File: src/rtl/fifo_pkg.sv
// Shared defaults for the single-clock FIFO slice.
package fifo_pkg;

    localparam int DATA_LEN_DEF = 32;
    localparam int ADDR_LEN_DEF = 4;
    localparam int DEPTH        = 32'd1 << ADDR_LEN_DEF;

endpackage

File: src/rtl/fifo_mem.sv
// FIFO storage: register array with a synchronous write port and a registered read port.
module fifo_mem
    import fifo_pkg::*;
#(
    parameter int DATA_LEN = DATA_LEN_DEF,
    parameter int ADDR_LEN = ADDR_LEN_DEF
) (
    input  logic                clk,
    input  logic                rst_n,
    input  logic                wr_en,
    input  logic [ADDR_LEN-1:0] wr_addr,
    input  logic [DATA_LEN-1:0] wr_data,
    input  logic                rd_en,
    input  logic [ADDR_LEN-1:0] rd_addr,
    output logic [DATA_LEN-1:0] rd_data
);

    localparam int MEM_DEPTH = 32'd1 << ADDR_LEN;

    logic [DATA_LEN-1:0] mem_r [MEM_DEPTH];
    logic [DATA_LEN-1:0] rd_data_r;

    // Storage array; contents intentionally survive reset.
    always_ff @(posedge clk) begin
        if (wr_en) begin
            mem_r[wr_addr] <= wr_data;
        end
    end

    // Read register: holds the last word read until the next accepted read.
    always_ff @(posedge clk or negedge rst_n) begin
        if (!rst_n) begin
            rd_data_r <= {DATA_LEN{1'b0}};
        end else if (rd_en) begin
            rd_data_r <= mem_r[rd_addr];
        end else begin
            rd_data_r <= rd_data_r;
        end
    end

    assign rd_data = rd_data_r;

endmodule

File: src/rtl/sync_fifo_wrapper.sv
// Single-clock FIFO: wrap-bit pointers with registered full/empty flags and 1-cycle read latency.
module sync_fifo_wrapper
    import fifo_pkg::*;
#(
    parameter int DATA_LEN = DATA_LEN_DEF,
    parameter int ADDR_LEN = ADDR_LEN_DEF
) (
    input  logic                clk,
    input  logic                rst_n,
    input  logic                write_en,
    input  logic                read_en,
    input  logic [DATA_LEN-1:0] wdata_i,
    output logic [DATA_LEN-1:0] rdata_o,
    output logic                rempty_o,
    output logic                wfull_o
);

    localparam int                 PTR_LEN = ADDR_LEN + 1;
    localparam logic [PTR_LEN-1:0] PTR_ONE = {{ADDR_LEN{1'b0}}, 1'b1};

    logic [PTR_LEN-1:0] wptr_r;
    logic [PTR_LEN-1:0] rptr_r;
    logic [PTR_LEN-1:0] wptr_next_s;
    logic [PTR_LEN-1:0] rptr_next_s;
    logic               wr_accept_s;
    logic               rd_accept_s;
    logic               empty_next_s;
    logic               full_next_s;
    logic               rempty_r;
    logic               wfull_r;

    // Request gating against the registered flags and next-pointer/flag computation.
    always_comb begin
        wr_accept_s  = 1'b0;
        rd_accept_s  = 1'b0;
        wptr_next_s  = wptr_r;
        rptr_next_s  = rptr_r;
        empty_next_s = 1'b1;
        full_next_s  = 1'b0;

        wr_accept_s = write_en & ~wfull_r;
        rd_accept_s = read_en & ~rempty_r;

        if (wr_accept_s) begin
            wptr_next_s = wptr_r + PTR_ONE;
        end else begin
            wptr_next_s = wptr_r;
        end

        if (rd_accept_s) begin
            rptr_next_s = rptr_r + PTR_ONE;
        end else begin
            rptr_next_s = rptr_r;
        end

        // Same address with opposite wrap bits means a full lap ahead.
        empty_next_s = (wptr_next_s == rptr_next_s);
        full_next_s  = (wptr_next_s[ADDR_LEN] != rptr_next_s[ADDR_LEN]) &&
                       (wptr_next_s[ADDR_LEN-1:0] == rptr_next_s[ADDR_LEN-1:0]);
    end

    // Pointer and flag registers.
    always_ff @(posedge clk or negedge rst_n) begin
        if (!rst_n) begin
            wptr_r   <= {PTR_LEN{1'b0}};
            rptr_r   <= {PTR_LEN{1'b0}};
            rempty_r <= 1'b1;
            wfull_r  <= 1'b0;
        end else begin
            wptr_r   <= wptr_next_s;
            rptr_r   <= rptr_next_s;
            rempty_r <= empty_next_s;
            wfull_r  <= full_next_s;
        end
    end

    fifo_mem #(
        .DATA_LEN (DATA_LEN),
        .ADDR_LEN (ADDR_LEN)
    ) u_mem (
        .clk     (clk),
        .rst_n   (rst_n),
        .wr_en   (wr_accept_s),
        .wr_addr (wptr_r[ADDR_LEN-1:0]),
        .wr_data (wdata_i),
        .rd_en   (rd_accept_s),
        .rd_addr (rptr_r[ADDR_LEN-1:0]),
        .rd_data (rdata_o)
    );

    assign rempty_o = rempty_r;
    assign wfull_o  = wfull_r;

endmodule

File: config.mk
export PLATFORM = ihp-sg13g2
export DESIGN_NAME = sync_fifo_wrapper
export DESIGN_NICKNAME = d
export VERILOG_FILES = /design/src/rtl/fifo_pkg.sv /design/src/rtl/fifo_mem.sv /design/src/rtl/sync_fifo_wrapper.sv
export SDC_FILE = /design/constraint.sdc
export NUM_CORES = 1
export LEC_CHECK = 0
export BUFFER_PORTS_ARGS = -buffer_cell sg13g2_buf_4
export CORE_MARGIN = 35
export CORE_UTILIZATION = 58
export DETAILED_ROUTE_END_ITERATION = 8
export PLACE_DENSITY = 0.77
export SLEW_MARGIN = 20
export SYNTH_ARGS = -nofsm -noshare
export SYNTH_HDL_FRONTEND = slang
export SYNTH_SLANG_ARGS = --single-unit
File: constraint.sdc
create_clock -name clk -period 2.7 [get_ports clk]
set_input_delay 0.27 -clock clk [delete_from_list [all_inputs] [get_ports clk]]
set_output_delay 0.27 -clock clk [all_outputs]
set_load 0.01 [all_outputs]
## Word level (Yosys, flattened, before mapping)

Memories as Yosys holds them, arrays and structs flattened. A register that Yosys moved wholly into a read port is not among the register bits.
Cells that the tools add are included.

| storage, ports and cells | value |
|---|---|
| RAM bits | 512 |
| output and inout port bits | 34 |
| word-level logic and storage cells | 20 |
| input bits | 36 |
| memories | 1 |
| flip-flop bits (word level) | 12 |

Memory list:

| name | depth | bits a word | read ports | clocked after Yosys merged registers in | write ports | line | source |
|---|---|---|---|---|---|---|---|
| u_mem.mem_r | 16 | 32 | 1 | 1 | 1 | fifo_mem.sv:20 | `logic [DATA_LEN-1:0] mem_r [MEM_DEPTH];` |

| operators by class | value |
|---|---|
| eq/ne operators | 3 |
| muxes and demuxes | 4 |
| bitwise logic cells | 4 |
| $add $sub $neg | 2 |
| reductions and logical operators | 2 |

Operators by type and width:

| operator | number |
|---|---|
| $add 5x1->5 const B | 2 |
| $mux 5 | 2 |
| $eq 5x5->1 | 1 |
| $eq 4x4->1 | 1 |
| $and 1x1->1 | 2 |
| $mux 1 | 2 |
| $not 1->1 | 2 |
| $logic_and 1x1->1 | 1 |
| $logic_not 1->1 | 1 |
| $ne 1x1->1 | 1 |

## Longest topological paths before layout

Gate-level depths: netlist of run 1.

| depth | value |
|---|---|
| word-level depth | 5 |
| gate-level depth with buffers | 9 |
| mapped depth without buffers | 5 |

## Hierarchy

From an unflattened synthesis of run 1, not the netlist that was laid out.

| second synthesis, totals | value |
|---|---|
| cell total of the unflattened synthesis | 1794 |
| area total of the unflattened synthesis | 48746.7 µm² |

By module, submodules not included:

| module | area each (µm²) | cells an instance | times used | sequential area each (µm²) |
|---|---|---|---|---|
| fifo_mem | 47649.1 | 1737 | 1 | 26649.9 |
| sync_fifo_wrapper | 1097.7 | 57 | 1 | 587.9 |

## Worst setup path after synthesis of run 1

Ideal clock, no wire load.

| timing path | value |
|---|---|
| kind | input -> register |
| start | input port write_en |
| end | memory u_mem.mem_r[7][21] in the netlist's numbering |
| required time | 2578 ps |
| setup slack | 1494 ps |
| arrival time | 1083 ps |
| stages | 8 |
| library setup time | 122 ps |
| buffers on the path | 4 |
| cell sequence | nand3b_1 > buf_4 > or2_1 > buf_2 > nor2_1 > buf_4 > buf_4 > mux2_1 |

| between the ends | value |
|---|---|
| cells in the longest elaborated chain, start to end | 3 |

RTL lines:

| item | line | source |
|---|---|---|
| start, declared | sync_fifo_wrapper.sv:10 | `input logic write_en,` |
| $and 1x1->1 | sync_fifo_wrapper.sv:41 | `wr_accept_s = write_en & ~wfull_r;` |
| $mux 1 | fifo_mem.sv:25 | `if (wr_en) begin` |
| $mux 1 (implied by the code) | fifo_mem.sv:26 | `mem_r[wr_addr] <= wr_data;` |
| end, declared | fifo_mem.sv:20 |  |

No other way between the ends.

## Worst setup path after layout of run 1

| timing path | value |
|---|---|
| start | register wfull_r (netlist: wfull_o) |
| end | memory u_mem.mem_r[14][0] in the netlist's numbering |

| between the ends | value |
|---|---|
| cells in the longest elaborated chain, start to end | 4 |

RTL lines:

| item | line | source |
|---|---|---|
| start, declared | sync_fifo_wrapper.sv:30 | `logic wfull_r;` |
| start signal, assigned | sync_fifo_wrapper.sv:73 | `wfull_r <= full_next_s;` |
| $not 1->1 | sync_fifo_wrapper.sv:41 |  |
| $and 1x1->1 | sync_fifo_wrapper.sv:41 |  |
| $mux 1 | fifo_mem.sv:25 |  |
| $mux 1 (implied by the code) | fifo_mem.sv:26 |  |

No other way between the ends.

==> flow_summary_export.csv, run 1 <==
group,metric,value,unit
route,wl,82900,um
synth,yosys.cell_types.count,28,
placed_design,gp_congestion,0.503,
job,cap_viol_max_count,0,
critical_path,rr_startpoint,"wfull_o",
critical_path,end_kind,"register",
cts,postCtsSetupBuffers,0,
route,detail_route.wl_per_cell,34.4,um
global_route,use_metal2,19.5,%
sta,tightestPinTransition,0.655,ns
global_route,antenna_found_initial,0,
cts,cts_sinks,556,
cts,clk_path_buf_depth,3,
route,wl_metal4,627,um
floorplan,coreArea,0.0791,mm2
floorplan,tap_cells,0,
sta,final_max_slew_viol_count,0,
layout,area_growth,19.0,%
synth,synth_area_per_cell,27.6,um2
layout,fin_util,70.0,%
sta,fin_crit_sh,71.0,%
global_route,gr-usage-all-layers,8.52,%
global_route,globalRoutemetal4Util,0,%
sta,worst_clock_skew,0.0287,ns
synth,synth_cells,1684,
sta,drv_fanout,1,
sta,layout_min_cycle_time,1.92,ns
cts,tritoncts,"done",
cts,cts.reportedPaths.clkPinSlew,0.03,ns
route,dr.pass1.iters,4,
worst_hold_path,min_path_type,"in2reg",
sta,finalSetupTns,0,ns
critical_path,critPathLaunch,"wfull_o",
layout,final_layout_size_suffix_gt1_share,8.83,%
status,status,"finished, violations left",
critical_path,critPathLaunchType,"register",
route,ant_nets,0,
power_and_ir_drop,power.leakage,1940,nW
floorplan,initial_core_util,58.8,%
layout,final_common_cell,"dfrbpq_1",
cts,cts_hold_repair.buffers,0,
critical_path,critPathMaxFanout,8,
sta,max_slew_margin,73.9,%
floorplan,die_w,353,um
worst_hold_path,worstHoldStart,"wdata_i[28]",
route,vias,14600,
global_route,grt-ovfl-total,0,
synth,yosysWarnings,1,
synth,netlist_area,0.0465,mm2
route,drt_iter0_markers,647,
synth,ys_seq_elements,556,
global_route,busiest_layer,"Metal2",
global_route,metal3_usage,15.0,%
synth,seq_area_frac_synth,58.6,%
sta,setup_viol,0,
cts,cts_root_buffer,"buf_16",
layout,diodes,0,
global_route,grt_max_degree,17,
route,drc,0,
placed_design,hpwl,61300,um
route,wl_metal3,39800,um
critical_path,path_class,"reg2reg",
floorplan,die-area,0.125,mm2
sta,grt_setup_unrepaired,"no",
sta,fmax,522,MHz
cts,cts_resized,0,
floorplan,die_h,353,um
route,metal2_length,42500,um
critical_path,critPathArrivalTime,2.11,ns
power_and_ir_drop,power_density,627,mW/mm2
critical_path,crit_required,2.90,ns
sta,hold_violations,0,
power_and_ir_drop,vdd_drop_max,6.90,mV
global_route,grt_pass1_wl,125000,um
cts,cts_buffers,87,
global_route,grt_pass1_vias,16200,
critical_path,rrSetupSlack,0.78,ns
status,violations,"max-fanout violations",
floorplan,rows,74,
placed_design,numPortBuffers,69,
cts,cts_max_level,4,
cts,clock_latency,0.34,ns
layout,mostFrequentLayoutCells,"556 x dfrbpq_1, 544 x mux2_1, 512 x tiehi",
floorplan,pin_count,70,
route,via_per_inst,6.06,
layout,nets,2440,
[registers in the layout, indices dropped and copies added (netlist names)]
| name | flops |
|---|---|
| u_mem.mem_r | 512 |
| rptr_r | 5 |
| rempty_o | 1 |
| wptr_r | 5 |
| u_mem.rd_data | 32 |
| wfull_o | 1 |
[logic make-up (layout without fill, tap and decap cells)]
family | after synthesis | in the layout | share of synthesized area (%)
compound gates | 65 | 65 | 1.28
xor+xnor | 17 | 17 | 0.531
buf+inv | 201 | 419 | 4.78
other cells | 1 | 512 | 0.0156
flops | 556 | 556 | 58.6
mux | 672 | 672 | 31.7
simple gates | 172 | 172 | 3.12
[critical path, cell delays in order (launching register included)]
cell	delay [ns]
dfrbpq_1	0.21
nand2b_1	0.19
nor2_1	0.16
nand2_1	0.12
nor2_1	0.51
buf_1	0.36
mux2_1	0.22
[stage by stage]
step | worst slack (ns) | hold slack, ns | instance area [um2] | power (mW) | cells
detailed placement | 0.743 | 0.279 | 50900 | 27.0 | 2315
CTS | 0.782 | 0.0807 | 55400 | 34.8 | 2413
floorplan | 1.49 | 0.287 | 50200 | 24.6 | 2195
global route | 0.621 | 0.00148 | 55400 | 36.0 | 2413
global placement | 0.825 | 0.274 | 50900 | 26.7 | 2315
finish | 0.783 | 0.126 | 55400 | 34.7 | 2413
[synthesized netlist by cell type, drive strengths merged]
| library cell | count | area share, % |
|---|---|---|
| nand2b | 35 | 0.68 |
| nand4 | 4 | 0.094 |
| nor4 | 1 | 0.023 |
| a221oi | 1 | 0.031 |
| mux4 | 128 | 10 |
| nand3b | 1 | 0.027 |
| and2 | 2 | 0.039 |
| inv | 7 | 0.082 |
| nor3 | 6 | 0.13 |
| a21oi | 1 | 0.020 |
| dfrbpq | 556 | 59 |
| tiehi | 1 | 0.016 |
| buf | 194 | 4.7 |
| nor2b | 5 | 0.098 |
| and4 | 2 | 0.062 |
| xor2 | 7 | 0.22 |
| mux2 | 544 | 21 |
| o21ai | 63 | 1.2 |
| nand3 | 35 | 0.68 |
| nand2 | 67 | 1.1 |
| xnor2 | 10 | 0.31 |
| nor2 | 13 | 0.20 |
| or2 | 1 | 0.020 |
[per-layer routing]
metal | vias to the layer above | part of all wire [%]
Metal3 | 134 | 48
Metal5 | - | 0.0060
Metal1 | 7594 | -
Metal4 | 2 | 0.76
Metal2 | 6891 | 51
[report_power, final]
| group | switching, mW | total (mW) | internal [mW] |
|---|---|---|---|
| registers | 1.47 | 18.1 | 16.6 |
| clock network | 2.52 | 7.73 | 5.21 |
| logic | 3.43 | 8.90 | 5.46 |
| total | 7.42 | 34.7 | 27.3 |
[area by class of cell]
| type | count | area (um2) |
|---|---|---|
| Sequential cell | 556 | 27200 |
| Tie cell | 512 | 3720 |
| Clock buffer | 97 | 4400 |
| Clock inverter | 1 | 10.9 |
| Multi-Input combinational cell | 926 | 17000 |
| Fill cell | 3124 | 23700 |
| Timing Repair Buffer | 314 | 2920 |
| Inverter | 7 | 38.1 |
[final timing paths]
| check | endpoint | depth (start not counted) |
|---|---|---|
| max | u_mem.mem_r[14][0] | 6 |
| max reg2reg | u_mem.mem_r[14][0] | 6 |
| min | u_mem.mem_r[15][28] | 2 |
| min in group asynchronous | u_mem.rd_data[2] | 1 |
| max in group asynchronous | rptr_r[0] | 3 |
| min reg2reg | u_mem.rd_data[12] | 2 |
Power figures use the tool's default switching activity.
==> run 2, diff against run 1 <==
ABC_AREA = 1   (was not set)
PLACE_DENSITY = 0.76   (was 0.77)
clock period = 1.95 ns   (was 2.7 ns; I/O delays follow)
==> flow_summary_export.csv, run 2 <==
group,metric,value,unit
route,vias,22900,
power_and_ir_drop,comb_power_share,25.3,%
cts,cts_buffers,87,
status,violations,"max-fanout violations",
critical_path,rr_startpoint,"wptr_r[0]",
layout,mostFrequentLayoutCells,"860 x nand2_1, 556 x dfrbpq_1, 525 x o21ai_1",
floorplan,pin_count,70,
layout,nets,3855,
sta,final_max_slew_viol_count,0,
global_route,gr-usage-all-layers,10.7,%
layout,final_layout_size_suffix_gt1_share,6.19,%
cts,cts_sinks,556,
floorplan,die_h,358,um
power_and_ir_drop,p_clk_share,22.7,%
route,via_per_inst,5.99,
critical_path,reg2regPathDepth,6,
sta,worst_clock_skew,0.00885,ns
sta,drv_fanout,1,
global_route,grt_max_degree,17,
synth,synthFlopType,"dfrbpq_1",
sta,grt_setup_unrepaired,"no",
cts,cts_root_buffer,"buf_16",
worst_hold_path,hold_depth,3,
worst_hold_path,hold_end,"u_mem.mem_r[3][12]",
layout,regMostFlops,"u_mem.mem_r",
floorplan,rows,75,
route,detail_route.wl_per_cell,27.8,um
critical_path,critPathLaunchType,"register",
sta,layout_min_cycle_time,1.72,ns
cts,clk_path_buf_depth,3,
synth,yosysMostFrequentCell,"nand2_1",
power_and_ir_drop,vdd_drop_max,46.6,mV
sta,fmax,582,MHz
floorplan,tap_cells,0,
critical_path,path_class,"reg2reg",
worst_hold_path,worstHoldStart,"wdata_i[12]",
synth,synth_largest_type_area_fraction,56.8,%
power_and_ir_drop,p_sw,12.8,mW
power_and_ir_drop,power_density,823,mW/mm2
sta,max_slew_margin,80.7,%
critical_path,rr_endpoint,"u_mem.mem_r[10][27]",
job,cap_viol_max_count,0,
cts,cts.reportedPaths.clkPinSlew,0.03,ns
floorplan,die-area,0.128,mm2
cts,cts_hold_repair.buffers,0,
power_and_ir_drop,seqPwrFrac,52.0,%
placed_design,gp_congestion,0.497,
global_route,grt-ovfl-total,0,
route,drt_iter0_markers,1354,
layout,fin_util,70.5,%
worst_hold_path,min_path_type,"in2reg",
global_route,grt_pass1_vias,22500,
cts,cts_max_level,4,
synth,ys_seq_elements,556,
layout,largest_reg_flops,512,
critical_path,end_kind,"register",
route,wl_metal4,5500,um
layout,area_growth,19.7,%
floorplan,coreArea,0.0815,mm2
sta,fin_crit_sh,88.0,%
synth,synth_common_cells,"860 x nand2_1, 556 x dfrbpq_1, 525 x o21ai_1",
sta,finalSetupTns,0,ns
route,wl,107000,um
synth,synthTopCellsByArea,"dfrbpq_1 57%, nand2_1 13%, o21ai_1 9.9%, nand3_1 5.4%, nand2b_1 3.4%",
synth,yosysWarnings,1,
floorplan,initial_core_util,58.9,%
route,metal2_length,54300,um
cts,tritoncts,"done",
critical_path,critPathArrivalTime,1.90,ns
power_and_ir_drop,internal_power,34.4,mW
global_route,grt_pass1_wl,162000,um
power_and_ir_drop,p_sw_share,27.1,%
route,dr.pass1.iters,5,
synth,synth_area_per_cell,16.1,um2
synth,synth_cells,2984,
placed_design,hpwl,79900,um
synth,yosys.cell_types.count,22,
layout,final_common_cell,"nand2_1",
route,wl_metal3,46700,um
route,drc,0,
placed_design,numPortBuffers,69,
global_route,antenna_found_initial,0,
critical_path,critPathMaxFanout,8,
layout,diodes,0,
power_and_ir_drop,power.leakage,1870,nW
critical_path,crit_required,2.13,ns
floorplan,die_w,358,um
synth,seq_area_frac_synth,56.8,%
status,status,"finished, violations left",
cts,cts_resized,0,
synth,netlist_area,0.0480,mm2
critical_path,rrSetupSlack,0.23,ns
cts,clock_latency,0.33,ns
sta,hold_violations,0,
synth,synth_area_leader_cell,"dfrbpq_1",
route,ant_nets,0,
sta,setup_viol,0,
sta,tightestPinTransition,0.485,ns
cts,postCtsSetupBuffers,0,
[run 2: cell types whose count changed after synthesis, moves of 146 or more]
cell,delta
a21oi_1,+150
mux2_1,-544
nand2_1,+794
nand2b_1,+146
nand3_1,+250
o21ai_1,+462
[run 2: through the flow]
step           worst slack, ns  power, mW  hold WS [ns]  instance area (um2)  instances
6_report                 0.233       47.3        0.0616                57400       3828
5_1_grt                  0.141       49.4        0.0202                57400       3828
4_1_cts                  0.278       47.1        0.0123                57400       3828
3_5_place_dp             0.201       36.3         0.279                53000       3730
3_3_place_gp             0.262       35.7         0.275                53000       3730
2_1_floorplan            0.922       32.3         0.265                51700       3495
[run 2: layout make-up]
class                   instances  area, um2
tie cells                     512       3720
multi-input cells            2063      17200
inverters                     112        617
clock buffers                  97       4400
repair buffers                487       4260
flip-flops and latches        556      27200
fillers                      3785      24100
clock inverters                 1       10.9
[run 2: worst max-delay path by stage]
stage | startpoint | to | slack, ns | cells after the start
final | wptr_r[0] | u_mem.mem_r[10][27] | 0.23 | 6
after global routing | wptr_r[0] | u_mem.mem_r[10][27] | 0.14 | 6
after CTS | wptr_r[0] | u_mem.mem_r[10][27] | 0.28 | 6
after detailed placement | write_en | u_mem.mem_r[10][27] | 0.20 | 8
after global placement | write_en | u_mem.mem_r[10][21] | 0.26 | 8
after floorplan | rempty_o | wfull_o | 0.92 | 7
[run 2: cell families (layout without fill, tap and decap cells)]
group / count (synthesis) / count (layout) / synth area share (%)
flops: 556 / 556 / 56.8
simple gates: 1370 / 1370 / 22.6
compound gates: 683 / 683 / 12.9
xor+xnor: 10 / 10 / 0.303
other cells: 1 / 512 / 0.0151
buf+inv: 364 / 697 / 7.40
[run 2: layer usage]
metal / global-route usage [%] / share of wire [%]
Metal2: 26.0 / 51
Metal3: 17.0 / 44
Metal4: 0.434 / 5.2
Metal5: 0 / 0.067
[run 2: power by group through the flow]
stage	logic (mW)	clock network (mW)	registers, mW
after floorplan	8.43	0	23.9
after global placement	11.2	0	24.5
after detailed placement	11.7	0	24.6
after CTS	11.8	10.7	24.6
after global routing	13.3	11.2	24.9
final	11.9	10.7	24.6
[run 2: critical path: stages, from the launching register on]
cell      delay [ns]
dfrbpq_1        0.22
nor3_1          0.39
buf_1           0.18
nand3_1         0.19
buf_1           0.23
buf_1           0.23
o21ai_1         0.13
==> run 3, diff against run 2 <==
GPL_TIMING_DRIVEN = 0   (was not set)
clock period = 2.2 ns   (was 1.95 ns; I/O delays follow)
==> flow_summary_export.csv, run 3 (same netlist as run 2, synthesis figures left out) <==
group,metric,value,unit
status,status,"finished, violations left",
status,violations,"max-fanout violations",
cts,clk_path_buf_depth,3,
placed_design,hpwl,115000,um
layout,register_area,0.0272,mm2
route,wl_metal3,66100,um
sta,whs,0.113,ns
sta,setup_viol,0,
cts,tritoncts,"done",
sta,final_max_slew_viol_count,0,
sta,tightestPinTransition,0.525,ns
layout,multi_input_area,0.0172,mm2
layout,diodes,0,
critical_path,critPathArrivalTime,2.35,ns
worst_hold_path,min_path_type,"in2reg",
power_and_ir_drop,power.leakage,1810,nW
power_and_ir_drop,p_clk_share,21.5,%
global_route,grt_pass1_wl,207000,um
critical_path,crit_required,2.41,ns
global_route,grt_max_degree,17,
cts,postCtsSetupBuffers,0,
route,vias,25500,
sta,grt_setup_unrepaired,"no",
global_route,grt-ovfl-total,0,
route,metal2_length,61800,um
layout,mostFrequentLayoutCells,"860 x nand2_1, 556 x dfrbpq_1, 525 x o21ai_1",
placed_design,dp_cells,3815,
floorplan,die_h,358,um
layout,fin_util,72.4,%
cts,cts_root_buffer,"buf_16",
placed_design,numPortBuffers,69,
cts,clock_latency,0.33,ns
cts,cts_buffers,87,
sta,fin_crit_sh,97.2,%
sta,finalSetupTns,0,ns
cts,cts_hold_repair.buffers,0,
route,dr.pass1.iters,5,
floorplan,pin_count,70,
placed_design,gp_congestion,0.509,
power_and_ir_drop,internal_power,31.1,mW
floorplan,coreArea,0.0815,mm2
floorplan,rows,75,
sta,max_slew_margin,79.0,%
power_and_ir_drop,p_sw,13.7,mW
critical_path,end_kind,"register",
power_and_ir_drop,power,44.9,mW
layout,nets,3940,
placed_design,detailedPlace.worstSlack,-0.308,ns
layout,nFillCells,3693,
route,detail_route.wl_per_cell,38.5,um
route,ant_nets,0,
floorplan,die_w,358,um
global_route,antenna_found_initial,0,
global_route,grt_pass1_vias,23600,
layout,final_common_cell,"nand2_1",
critical_path,critPathLaunch,"rptr_r[0]",
route,drt_iter0_markers,2868,
route,via_per_inst,6.51,
job,cap_viol_max_count,0,
route,drc,0,
route,routed.top_layer,"Metal5",
floorplan,initial_core_util,58.9,%
floorplan,die-area,0.128,mm2
layout,final_layout_size_suffix_gt1_share,10.5,%
critical_path,critPathLaunchType,"register",
layout,design_area,0.0590,mm2
sta,setup_slack,0.0624,ns
layout,finalNonFillerCells,3913,
critical_path,critPathMaxFanout,8,
placed_design,postPlaceCellArea,0.0545,mm2
power_and_ir_drop,p_sw_share,30.6,%
critical_path,rr_startpoint,"rptr_r[0]",
sta,drv_fanout,1,
power_and_ir_drop,comb_power_share,30.4,%
worst_hold_path,worstHoldStart,"read_en",
floorplan,tap_cells,0,
global_route,gr-usage-all-layers,14.9,%
power_and_ir_drop,seqPwrFrac,48.1,%
route,wl,151000,um
cts,cts_max_level,4,
sta,hold_violations,0,
route,wl_metal4,21100,um
power_and_ir_drop,power_density,761,mW/mm2
sta,layout_min_cycle_time,2.14,ns
layout,area_growth,22.9,%
power_and_ir_drop,vdd_drop_max,32.8,mV
cts,cts_sinks,556,
layout,regMostFlops,"u_mem.mem_r",
sta,worst_clock_skew,0.0103,ns
critical_path,path_class,"reg2reg",
cts,cts.reportedPaths.clkPinSlew,0.02,ns
sta,fmax,468,MHz
layout,largest_reg_flops,512,
[run 3: cell count changes in the layout (fill, tap and decap cells not counted)]
cell / change
buf_2: +78
buf_1: -87
buf_8: +13
buf_4: +81
[run 3: area by class of cell]
class	count	area share [%]
Inverter	112	1.05
Tie cell	512	6.30
Clock buffer	97	7.46
Sequential cell	556	46.2
Buffer	252	4.97
Clock inverter	1	0.0185
Multi-Input combinational cell	2063	29.1
Timing Repair Buffer	320	4.89
[run 3: repair_timing]
| item | CTS | global route |
|---|---|---|
| hold endpoints to repair | 0 | 0 |
| endpoints found under the setup margin | 30 | 25 |
| gates resized for setup | 23 | 10 |
[run 3: worst paths after layout]
check | endpoint | slack (ns) | depth (start not counted)
min in group asynchronous | u_mem.rd_data[29] | 0.41 | 2
max in group asynchronous | u_mem.rd_data[12] | 0.92 | 5
min | rptr_r[1] | 0.11 | 3
max | u_mem.rd_data[29] | 0.06 | 16
min reg2reg | u_mem.mem_r[9][18] | 0.28 | 2
max reg2reg | u_mem.rd_data[29] | 0.06 | 16
[run 3: worst max-delay path: stages, from the launching register on]
cell      delay [ns]
dfrbpq_1        0.18
buf_8           0.08
buf_8           0.07
buf_2           0.15
nor2_2          0.11
buf_8           0.10
buf_2           0.17
buf_8           0.13
buf_2           0.17
buf_8           0.13
buf_2           0.21
nand2_1         0.09
nand3_1         0.06
nand3_1         0.11
nand2_1         0.14
nand2_1         0.07
nand2_1         0.04
[run 3: power by group through the flow]
| stage | combinational [mW] | clock (mW) | sequential, mW |
|---|---|---|---|
| 2_1_floorplan | 7.47 | 0 | 21.2 |
| 3_3_place_gp | 11.9 | 0 | 21.4 |
| 3_5_place_dp | 13.0 | 0 | 21.6 |
| 4_1_cts | 13.2 | 9.54 | 21.5 |
| 5_1_grt | 14.6 | 9.90 | 21.8 |
| 6_report | 13.6 | 9.64 | 21.6 |
[run 3: metal layers]
layer | up-vias | track usage [%]
Metal5 | - | 0.328
Metal4 | 138 | 3.42
Metal3 | 1963 | 23.8
Metal2 | 11800 | 33.1
Metal1 | 11600 | -
